--- config.mk ---
export PLATFORM = asap7
export DESIGN_NAME = booth_mul_iter_flat
export DESIGN_NICKNAME = d
export VERILOG_FILES = /design/src/rtl/booth_mul_iter_pkg.sv /design/src/rtl/booth_mul_iter_if.sv /design/src/rtl/BoothEncoder4.sv /design/src/rtl/booth_mul_iter.sv /design/src/flat_wrapper.sv
export SDC_FILE = /design/constraint.sdc
export NUM_CORES = 2
export LEC_CHECK = 0
export BUFFER_PORTS_ARGS = -buffer_cell BUFx2_ASAP7_75t_R
export CAP_MARGIN = 25
export CORE_ASPECT_RATIO = 1.1
export CORE_MARGIN = 1
export CORE_UTILIZATION = 30
export CORNER = TC
export CTS_CLUSTER_DIAMETER = 10
export DETAILED_ROUTE_END_ITERATION = 8
export GPL_ROUTABILITY_DRIVEN = 0
export SETUP_SLACK_MARGIN = 40.0
export SLEW_MARGIN = 20
export SYNTH_ARGS = -nofsm -noshare
export SYNTH_HDL_FRONTEND = slang
export SYNTH_HIERARCHICAL = 1
export SYNTH_MINIMUM_KEEP_SIZE = 0
export SYNTH_SLANG_ARGS = --single-unit
--- constraint.sdc ---
# times in ps, capacitances in fF
create_clock -name clock -period 2700 [get_ports clock]
set_input_delay 270 -clock clock [delete_from_list [all_inputs] [get_ports clock]]
set_output_delay 270 -clock clock [all_outputs]
set_load 2 [all_outputs]
--- src/rtl/booth_mul_iter_pkg.sv ---
// Shared types and constants for the iterative radix-16 multiplier.
package booth_mul_iter_pkg;

  typedef enum logic [1:0] {
    OP_MUL    = 2'd0,
    OP_MULH   = 2'd1,
    OP_MULHSU = 2'd2,
    OP_MULHU  = 2'd3
  } op_e;

  typedef enum logic [1:0] {
    S_IDLE,
    S_BUSY,
    S_DONE
  } state_e;

  localparam int unsigned N_FULL = 16;
  localparam int unsigned N_WORD = 8;
  localparam int unsigned ACC_W  = 128;

  // Select the architectural result field from the 128-bit accumulator.
  function automatic logic [63:0] fmt_result(logic [ACC_W-1:0] acc, op_e op, logic word);
    if (word) return {{32{acc[31]}}, acc[31:0]};
    if (op == OP_MUL) return acc[63:0];
    return acc[ACC_W-1:64];
  endfunction

endpackage

--- src/rtl/booth_mul_iter_if.sv ---
// Operand/result handshake bundle for booth_mul_iter.
interface booth_mul_iter_if;
  logic        io_in_valid;
  logic        io_in_ready;
  logic [63:0] io_in_bits_src1;
  logic [63:0] io_in_bits_src2;
  logic [1:0]  io_in_bits_op;
  logic        io_in_bits_word;
  logic        io_flush;
  logic        io_out_valid;
  logic        io_out_ready;
  logic [63:0] io_out_bits_result;

  modport master (
    output io_in_valid, io_in_bits_src1, io_in_bits_src2, io_in_bits_op,
           io_in_bits_word, io_flush, io_out_ready,
    input  io_in_ready, io_out_valid, io_out_bits_result
  );

  modport slave (
    input  io_in_valid, io_in_bits_src1, io_in_bits_src2, io_in_bits_op,
           io_in_bits_word, io_flush, io_out_ready,
    output io_in_ready, io_out_valid, io_out_bits_result
  );
endinterface

--- src/rtl/BoothEncoder4.sv ---
// Radix-16 digit encoder: the 5-bit window is a two's-complement digit in [-16,15];
// negative digits are expressed as -(weight+1) so weight stays a plain 4-bit magnitude.
module BoothEncoder4 (
  input  logic [4:0] window,
  output logic       neg,
  output logic [3:0] weight
);
  assign neg    = window[4];
  assign weight = window[4] ? ~window[3:0] : window[3:0];
endmodule

--- src/rtl/booth_mul_iter.sv ---
// Iterative 64x64 multiplier retiring one radix-16 digit of B per BUSY cycle
// into a 128-bit accumulator; supports MUL/MULH/MULHSU/MULHU and MULW.
module booth_mul_iter
  import booth_mul_iter_pkg::*;
(
  input  logic            clock,
  input  logic            reset,
  booth_mul_iter_if.slave io
);

  state_e           state_q;
  logic [63:0]      a_q, b_q;
  op_e              op_q;
  logic             word_q;
  logic [ACC_W-1:0] acc_q;
  logic [3:0]       cnt_q;
  logic             in_ready_q, out_valid_q;
  logic [63:0]      result_q;

  logic [ACC_W-1:0] a_ext, prod, term, acc_nxt;
  logic [5:0]       shamt;
  logic [3:0]       last_cnt, weight;
  logic [4:0]       window;
  logic             b_signed, last_iter, neg;

  always_comb begin
    if (word_q)                                     a_ext = {{(ACC_W-32){a_q[31]}}, a_q[31:0]};
    else if (op_q == OP_MULH || op_q == OP_MULHSU)  a_ext = {{(ACC_W-64){a_q[63]}}, a_q};
    else                                            a_ext = {{(ACC_W-64){1'b0}}, a_q};
  end

  assign shamt     = {cnt_q, 2'b00};
  assign last_cnt  = word_q ? 4'(N_WORD - 1) : 4'(N_FULL - 1);
  assign last_iter = (cnt_q == last_cnt);
  assign b_signed  = !word_q && (op_q == OP_MULH);
  // Only the top digit carries B's sign; lower digits are unsigned nibbles.
  assign window    = {last_iter && b_signed && b_q[63], b_q[shamt +: 4]};

  BoothEncoder4 u_enc (
    .window (window),
    .neg    (neg),
    .weight (weight)
  );

  assign prod    = a_ext * {{(ACC_W-4){1'b0}}, weight};
  assign term    = neg ? (~prod + ACC_W'(1) - a_ext) : prod;
  assign acc_nxt = acc_q + (term << shamt);

  always_ff @(posedge clock) begin
    if (reset) begin
      state_q     <= S_IDLE;
      a_q         <= '0;
      b_q         <= '0;
      op_q        <= OP_MUL;
      word_q      <= 1'b0;
      acc_q       <= '0;
      cnt_q       <= '0;
      in_ready_q  <= 1'b1;
      out_valid_q <= 1'b0;
      result_q    <= '0;
    end else if (io.io_flush) begin
      state_q     <= S_IDLE;
      in_ready_q  <= 1'b1;
      out_valid_q <= 1'b0;
      result_q    <= '0;
    end else begin
      case (state_q)
        S_IDLE: begin
          if (io.io_in_valid) begin
            a_q        <= io.io_in_bits_src1;
            b_q        <= io.io_in_bits_src2;
            op_q       <= op_e'(io.io_in_bits_op);
            word_q     <= io.io_in_bits_word;
            acc_q      <= '0;
            cnt_q      <= '0;
            in_ready_q <= 1'b0;
            state_q    <= S_BUSY;
          end
        end
        S_BUSY: begin
          acc_q <= acc_nxt;
          cnt_q <= cnt_q + 4'd1;
          if (last_iter) begin
            state_q     <= S_DONE;
            out_valid_q <= 1'b1;
            result_q    <= fmt_result(acc_nxt, op_q, word_q);
          end
        end
        S_DONE: begin
          if (io.io_out_ready) begin
            state_q     <= S_IDLE;
            out_valid_q <= 1'b0;
            result_q    <= '0;
            in_ready_q  <= 1'b1;
          end
        end
        default: state_q <= S_IDLE;
      endcase
    end
  end

  assign io.io_in_ready        = in_ready_q;
  assign io.io_out_valid       = out_valid_q;
  assign io.io_out_bits_result = result_q;

endmodule

--- src/flat_wrapper.sv ---
// flat-port wrapper written by rule: the top's interface ports become plain ports
module booth_mul_iter_flat import booth_mul_iter_pkg::*;
  (clock, reset, io_io_in_valid, io_io_in_bits_src1, io_io_in_bits_src2, io_io_in_bits_op, io_io_in_bits_word, io_io_flush, io_io_out_ready, io_io_in_ready, io_io_out_valid, io_io_out_bits_result);
  booth_mul_iter_if io_i ();
  input  logic clock;
  input  logic reset;
  input wire logic [$bits(io_i.io_in_valid)-1:0] io_io_in_valid;
  input wire logic [$bits(io_i.io_in_bits_src1)-1:0] io_io_in_bits_src1;
  input wire logic [$bits(io_i.io_in_bits_src2)-1:0] io_io_in_bits_src2;
  input wire logic [$bits(io_i.io_in_bits_op)-1:0] io_io_in_bits_op;
  input wire logic [$bits(io_i.io_in_bits_word)-1:0] io_io_in_bits_word;
  input wire logic [$bits(io_i.io_flush)-1:0] io_io_flush;
  input wire logic [$bits(io_i.io_out_ready)-1:0] io_io_out_ready;
  output wire logic [$bits(io_i.io_in_ready)-1:0] io_io_in_ready;
  output wire logic [$bits(io_i.io_out_valid)-1:0] io_io_out_valid;
  output wire logic [$bits(io_i.io_out_bits_result)-1:0] io_io_out_bits_result;
  assign io_i.io_in_valid = io_io_in_valid;
  assign io_i.io_in_bits_src1 = io_io_in_bits_src1;
  assign io_i.io_in_bits_src2 = io_io_in_bits_src2;
  assign io_i.io_in_bits_op = io_io_in_bits_op;
  assign io_i.io_in_bits_word = io_io_in_bits_word;
  assign io_i.io_flush = io_io_flush;
  assign io_i.io_out_ready = io_io_out_ready;
  assign io_io_in_ready = io_i.io_in_ready;
  assign io_io_out_valid = io_i.io_out_valid;
  assign io_io_out_bits_result = io_i.io_out_bits_result;
  booth_mul_iter u_core (.clock(clock), .reset(reset), .io(io_i));
endmodule
After elaboration in Yosys (flattened, before gate mapping)
Cells that the tools add are included.
- bits in registers: 331
- output and inout port bits: 66
- word-level logic and storage cells: 81
- add/sub/neg operators: 4
- $mul: 1
- eq/ne operators: 8
- shift operators: 2
- multiplexer cells: 37
- bitwise gates (word level): 3
- reduce and logical (&&, ||, !) cells: 16
- operators by type and width (cell ; number):
    $mux W128 ; 4
    $mux W64 ; 6
    $pmux W128 S2 ; 1
    $add A128 B1 Y128 const B ; 1
    $add A128 B128 Y128 ; 1
    $mul A128 B4 Y128 ; 1
    $not A128 Y128 ; 1
    $pmux W64 S2 ; 1
    $shl A128 B6 Y128 ; 1
    $sub A128 B128 Y128 ; 1
    $shiftx A64 B7 Y4 ; 1
    $mux W1 ; 15
    $reduce_and A3 Y1 ; 5
    $mux W4 ; 3
    $pmux W4 S2 ; 1
    $mux W2 ; 3
    $pmux W2 S3 ; 1
    $reduce_bool A2 Y1 ; 3
    $add A4 B1 Y4 const B ; 1
    $eq A2 B1 Y1 const B ; 2
    $eq A2 B2 Y1 const B ; 2
    $eq A4 B4 Y1 ; 1
    $logic_not A2 Y1 ; 2
    $ne A2 B2 Y1 const B ; 2
    8 further kinds ; 11

Longest topological paths before layout
- depth after elaboration: 18
- depth in mapped cells: 68

Modules after synthesis
The synthesis kept the hierarchy.
- modules (own cells, without submodules) (module ; instances ; cells an instance ; area each (sq um) ; sequential area each (sq um)):
    booth_mul_iter ; 1 ; 6596 ; 746.204 ; 96.520
    BoothEncoder4 ; 1 ; 5 ; 0.773 ; 0.000

Worst setup path after synthesis
Ideal clock, no wire load.
- path type: reg-to-reg
- start point: register u_core.cnt_q[0]
- end point: register u_core.result_q[56], in the netlist u_core/io.io_out_bits_result[56]
- library setup time: 20.6 ps
- arrival time: 2156.8 ps
- slack: 522.6 ps
- stages on the path, launching flop included: 68
- buffers on the path: 16
- period minus slack after synthesis: 2177.4 ps
- cells stage by stage: DFFHQNx1 > BUFx2 > BUFx2 > BUFx2 > BUFx2 > BUFx2 > BUFx2 > BUFx2 > BUFx2 > BUFx2 > BUFx2 > BUFx2 > BUFx2 > OA211x2 > OR3x1 > AND3x1 > AO21x1 > XOR2x1 > [32 not listed] > OAI21x1 > AO221x1 > AO21x1 > NAND2x1 > AND3x1 > OA21x2 > OA21x2 > OA21x2 > OA21x2 > OR3x1 > AO21x1 > OA211x2 > OR4x1 > OA211x2 > XOR2x2 > AO21x1 > AO21x1 > AO32x1
- elaborated cells on any way between the ends: 21
- classes of those cells: add/sub: 3; mul: 1; eq/ne: 2; shift: 2; mux: 8; bitwise: 2; reduce/logical: 3
- RTL lines (what ; RTL line ; text):
    start: declaration ; booth_mul_iter.sv:16 ; logic [3:0] cnt_q;
    start signal: assignment ; booth_mul_iter.sv:82 ; cnt_q <= cnt_q + 4'd1;
    $shiftx A64 B7 Y4 (*) ; booth_mul_iter.sv:37 ; assign window = {last_iter && b_signed && b_q[63], b_q[shamt +: 4]};
    net u_core.window[1] ; booth_mul_iter.sv:23 ; logic [4:0] window;
    $not A4 Y4 ; BoothEncoder4.sv:9 ; assign weight = window[4] ? ~window[3:0] : window[3:0];
    $mux W4 (*) ; BoothEncoder4.sv:9 ;
    net u_core.weight[1] ; booth_mul_iter.sv:22 ; logic [3:0] last_cnt, weight;
    $mul A128 B4 Y128 (*) ; booth_mul_iter.sv:45 ; assign prod = a_ext * {{(ACC_W-4){1'b0}}, weight};
    $not A128 Y128 ; booth_mul_iter.sv:46 ; assign term = neg ? (~prod + ACC_W'(1) - a_ext) : prod;
    $add A128 B1 Y128 ; booth_mul_iter.sv:46 ;
    [2 not listed] ; - ;
    $shl A128 B6 Y128 (*) ; booth_mul_iter.sv:47 ; assign acc_nxt = acc_q + (term << shamt);
    $add A128 B128 Y128 (*) ; booth_mul_iter.sv:47 ;
    $mux W64 ; booth_mul_iter_pkg.sv:23 ; if (word) return {{32{acc[31]}}, acc[31:0]};
    $mux W64 ; booth_mul_iter_pkg.sv:24 ; if (op == OP_MUL) return acc[63:0];
    $mux W64 ; booth_mul_iter_pkg.sv:25 ; return acc[ACC_W-1:64];
    $mux W64 (*) ; booth_mul_iter_pkg.sv:24 ;
    $mux W64 (*) ; booth_mul_iter.sv:83 ; if (last_iter) begin
    $pmux W64 S2 (*) ; booth_mul_iter.sv:67 ; case (state_q)
    end signal: assignment ; booth_mul_iter.sv:86 ; result_q <= fmt_result(acc_nxt, op_q, word_q);
    end: declaration ; booth_mul_iter.sv:18 ; logic [63:0] result_q;
The timed path passes the listed nets; every way through them passes the cells marked *. The select of a mux whose other input is x is not followed.
A chain may end at the register's enable or synchronous reset.

Final worst setup path
- start point: register u_core.cnt_q[0]
- end point: register u_core.result_q[49], in the netlist u_core/io.io_out_bits_result[49]
- longest elaborated chain between the ends: 17
- elaborated cells on any way between the ends: 21
- classes of those cells: add/sub: 3; mul: 1; eq/ne: 2; shift: 2; mux: 8; bitwise: 2; reduce/logical: 3
- RTL lines (what ; RTL line ; text):
    $eq A4 B4 Y1 (*) ; booth_mul_iter.sv:34 ; assign last_iter = (cnt_q == last_cnt);
    $logic_and A1 B1 Y1 (*) (2 in a row) ; booth_mul_iter.sv:37 ;
    net u_core.window[4] ; booth_mul_iter.sv:23 ;
    $mux W4 (*) ; BoothEncoder4.sv:9 ;
    net u_core.weight[2] ; booth_mul_iter.sv:22 ;
    $mul A128 B4 Y128 (*) ; booth_mul_iter.sv:45 ;
    $not A128 Y128 ; booth_mul_iter.sv:46 ;
    $add A128 B1 Y128 ; booth_mul_iter.sv:46 ;
    [2 not listed] ; - ;
    $shl A128 B6 Y128 (*) ; booth_mul_iter.sv:47 ;
    $add A128 B128 Y128 (*) ; booth_mul_iter.sv:47 ;
    $mux W64 ; booth_mul_iter_pkg.sv:23 ;
    $mux W64 ; booth_mul_iter_pkg.sv:24 ;
    $mux W64 ; booth_mul_iter_pkg.sv:25 ;
    $mux W64 (*) ; booth_mul_iter_pkg.sv:24 ;
    $mux W64 (*) ; booth_mul_iter.sv:83 ;
    $pmux W64 S2 (*) ; booth_mul_iter.sv:67 ;
Marked as above.

==> summary.md <==
| Metric | Value |
|---|---|
| Dpl hpwl | 18.4 mm |
| Synth Instances | 6,601 |
| Cell area after placement | 756 um^2 |
| Total Routing Usage GR | 0.0957 |
| Cell Area, Synth | 747 um^2 |
| Number of placement rows | 193 |
| Multi-input combinational cell area | 601 um^2 |
| Required time of the worst setup path | 2782 ps |
| Synth async-reset ratio | 0 |
| Yosys warning total | 34 |
| Distinct cell type count after synthesis | 51 |
| Die W | 49.6 um |
| CTS H-Tree Depth | 1 |
| Pwr Total | 0.850 mW |
| Hold Path Depth | 1 |
| Remaining global-route overflow | 0 |
| Signal arrival time at the worst endpoint | 2237 ps |
| Post-CTS Resized | 0 |
| Part of the cycle the worst path needs | 0.798 |
| Setup Crit Path Kind | reg -> reg |
| Violated checks | max-slew violations |
| Routed wl M4 | 2.19 mm |
| Via density | 8.65 |
| Startpoint of the most critical hold path | u_core/io.io_out_bits_result[39]$_SDFFE_PP0P_ |
| Setup Buffers After CTS | 0 |
| DRC violation total after the first TritonRoute iteration | 1,500 |
| Filler cells | 11,500 |
| Layout Nets | 6,818 |
| Max-capacitance violation count | 0 |
| Unrepaired setup endpoints after global routing | no |
| Post-DRT Antenna Nets | 0 |
| Maximum clock insertion buffer count | 3 |
| Post-route clock skew | 13.4 ps |
| Most common cell after layout, fill and taps aside | AND2x2_ASAP7_75t_R |
| Largest family of logic cells by synthesized area | compound AO/OA/AOI/OAI gates |
| Total area of sequential cells | 96.7 um^2 |
| Clock tree from TritonCTS | done |
| Basic-gate share of the synthesized area counting and, or, nand and nor cells | 0.289 |
| Input/output buffers | 201 |
| Flop2flop setup slack | 545 ps |
| Final design utilization | 0.315 |
| Proportion of layout cells with a drive suffix above 1 | 0.440 |
| Total DRC errors in the routed layout | 0 |
| Adder-cell area share of the yosys netlist | 0.0748 |
| M3 wirelength from detailed routing | 11.1 mm |
| Cell type with the highest aggregate area in the netlist | DFFHQNx1_ASAP7_75t_R |
| Type of element capturing the critical path | flop |
| Launch instance of the worst register-to-register path | u_core/cnt_q[0]$_SDFFE_PP0P_ |
| Endpoint of the lowest-slack register-to-register path | u_core/io.io_out_bits_result[49]$_SDFFE_PP0P_ |
| Top library cells by usage in the layout, fill and taps aside | 677 x AND2x2_ASAP7_75t_R, 565 x AO21x1_ASAP7_75t_R, 551 x INVx1_ASAP7_75t_R |
| M2 layer wirelength in the final routing | 8.52 mm |
| Synth-to-Final Area Change | 4.33% |
| Relative slew slack | -0.444 |
| Overall routed net length | 22.5 mm |
| Drt first pass iters | 6 |
| Prevailing post-synth register cell | DFFHQNx1_ASAP7_75t_R |
| PnR worst setup slack | 545 ps |
| Endpoint with the worst hold slack | u_core/io.io_out_bits_result[39]$_SDFFE_PP0P_ |
| Worst Hold Class | reg -> reg |
| Result of the run | finished, violations left |
| Peak per-stage delay on the critical path | 161 ps |
| Number of cells after detailed placement | 6,995 |
| Total negative slack | 0 ps |
| Area of the placeable core | 2480 um^2 |
| Worst-path fanout max | 69 |
| Fmax | 464 MHz |
| Largest net degree at the start of global routing | 144 |
| Shortest period the worst path allows | 2155 ps |
| Worst Reg2Reg Path Length in Cells | 51 |
| Kind of start point of the critical path | flop |
| Net count after synthesis | 6,866 |
| Number of failing setup endpoints in the final timing report | 0 |
| Vias in the first global route | 52,900 |
| Total number of vias | 61,100 |
| Detailed-route wire length per cell | 3.19 um |
| Io pins | 202 |
| Final Instance Count excl. Fillers | 7,061 |
| XOR/XNOR share of the synthesized area | 0.130 |
| Fraction of synthesized cell area taken by the top area cell type | 0.129 |
| Initial core utilization | 0.302 |
| Antenna diode count | 0 |
| Sequential area share after synthesis | 0.129 |
| Cells taking the most area after synthesis | DFFHQNx1_ASAP7_75t_R 13%, XNOR2x2_ASAP7_75t_R 9.0%, AND2x2_ASAP7_75t_R 7.9%, AO21x1_ASAP7_75t_R 6.6%, NAND2x1_ASAP7_75t_R 6.2% |
| TritonCTS Buffers | 31 |
| Clock root buffer master | BUFx16f_ASAP7_75t_R |
| Place WS | 571 ps |
| Avg Inst Size Synth | 0.113 um^2 |
| Vertical die dimension | 54.3 um |
| Max Transition Viols Final | 70 |
| Fraction of the mapped netlist area in compound gates | 0.311 |
| Transition time at the pin with the least slew margin | 462 ps |
| Count of state elements after synthesis | 331 |
| Clock transition time at the flip-flop clock pins of the worst setup and hold paths | 16 ps |
| Die Footprint | 2690 um^2 |
| Hold_buf cts | 0 |
| Peak supply drop | 0.788 mV |
| Post-Route Hold Slack | 52.8 ps |
| First-pass GRT wire length | 32.3 mm |
| Clock sink total | 331 |
| Cell at the slowest stage of the critical path | FAx1_ASAP7_75t_R |
| Total power density per cell area | 1090 nW/um^2 |
| Leakage component of the power | 787 nW |
| Final std cell area, no fill | 779 um^2 |
| Clock latency on the worst-skew pair | 97 ps |
| Number of hold-slack violations in the final timing report | 0 |
[cell families after synthesis]
kind of cell	after synthesis
XOR/XNOR	605
buffers and inverters	890
AND/OR/NAND/NOR	2385
AO/OA/AOI/OAI	2036
flip-flops	331
adder cells (fa/ha/maj)	354
[worst max path at each step]
| stage | start | cells past startpoint | endpoint | slack [ps] |
|---|---|---|---|---|
| 3_5_place_dp | u_core/cnt_q[0]$_SDFFE_PP0P_ | 51 | u_core/io.io_out_bits_result[49]$_SDFFE_PP0P_ | 571 |
| 4_1_cts | u_core/cnt_q[0]$_SDFFE_PP0P_ | 51 | u_core/io.io_out_bits_result[53]$_SDFFE_PP0P_ | 564 |
| 5_1_grt | u_core/cnt_q[0]$_SDFFE_PP0P_ | 51 | u_core/io.io_out_bits_result[49]$_SDFFE_PP0P_ | 491 |
| 3_3_place_gp | u_core/cnt_q[0]$_SDFFE_PP0P_ | 51 | u_core/io.io_out_bits_result[45]$_SDFFE_PP0P_ | 600 |
| 6_report | u_core/cnt_q[0]$_SDFFE_PP0P_ | 51 | u_core/io.io_out_bits_result[49]$_SDFFE_PP0P_ | 545 |
| 2_1_floorplan | u_core/cnt_q[0]$_SDFFE_PP0P_ | 67 | u_core/io.io_out_bits_result[56]$_SDFFE_PP0P_ | 523 |
[synthesized netlist by cell type (34+ instances only)]
library cell            n
OR2x2_ASAP7_75t_R     292
XNOR2x2_ASAP7_75t_R   420
OAI22x1_ASAP7_75t_R   111
NOR2x1_ASAP7_75t_R    273
MAJx2_ASAP7_75t_R     225
OR4x1_ASAP7_75t_R      45
AO21x1_ASAP7_75t_R    565
NAND3x1_ASAP7_75t_R    34
AOI21x1_ASAP7_75t_R   190
BUFx2_ASAP7_75t_R     308
INVx1_ASAP7_75t_R     558
OA211x2_ASAP7_75t_R   268
NAND2x1_ASAP7_75t_R   531
FAx1_ASAP7_75t_R      129
OAI21x1_ASAP7_75t_R   203
AND4x1_ASAP7_75t_R     61
XOR2x2_ASAP7_75t_R    174
AO221x1_ASAP7_75t_R    75
AND2x2_ASAP7_75t_R    677
DFFHQNx1_ASAP7_75t_R  331
AND3x1_ASAP7_75t_R    201
OA21x2_ASAP7_75t_R    411
OR3x1_ASAP7_75t_R     219
[sequential cells by signal, indices dropped and copies added, names as in the netlist]
name                          flops
u_core/b_q                       64
u_core/a_q                       64
u_core/cnt_q                      4
u_core/io.io_out_valid            1
u_core/io.io_in_ready             1
u_core/acc_q                    128
u_core/state_q                    2
u_core/io.io_out_bits_result     64
u_core/op_q                       2
u_core/word_q                     1
[final cells by class]
type / instances / area share
Inverter: 560 / 0.0317
Multi-Input combinational cell: 5380 / 0.771
Clock inverter: 23 / 0.00870
Timing Repair Buffer: 249 / 0.0286
Tap cell: 483 / 0.0181
Clock buffer: 35 / 0.0174
Sequential cell: 331 / 0.124
[worst max-delay path: cells and delay by family (launching register included)]
kind	cells	cell delay, ps
and+or+nand+nor	14	511
DFF	1	136
AOI/OAI and AO/OA	24	780
adders and majority gates	5	367
buffers and inverters	4	102
xor gates and xnor gates	4	181
[layer usage]
metal  up-vias  share of wire  GRT usage
M2       34500           0.38      0.227
M4         406          0.097     0.0183
M5           4          0.032     0.0190
M6           2        0.00022          0
M7           -              0          0
M1       22400              -          -
M3        3751           0.49      0.199
[power breakdown]
group	internal, mW	switching (mW)
Sequential	0.153	0.00661
Clock	0.123	0.0836
Combinational	0.217	0.266
Power figures use the tool's default switching activity.
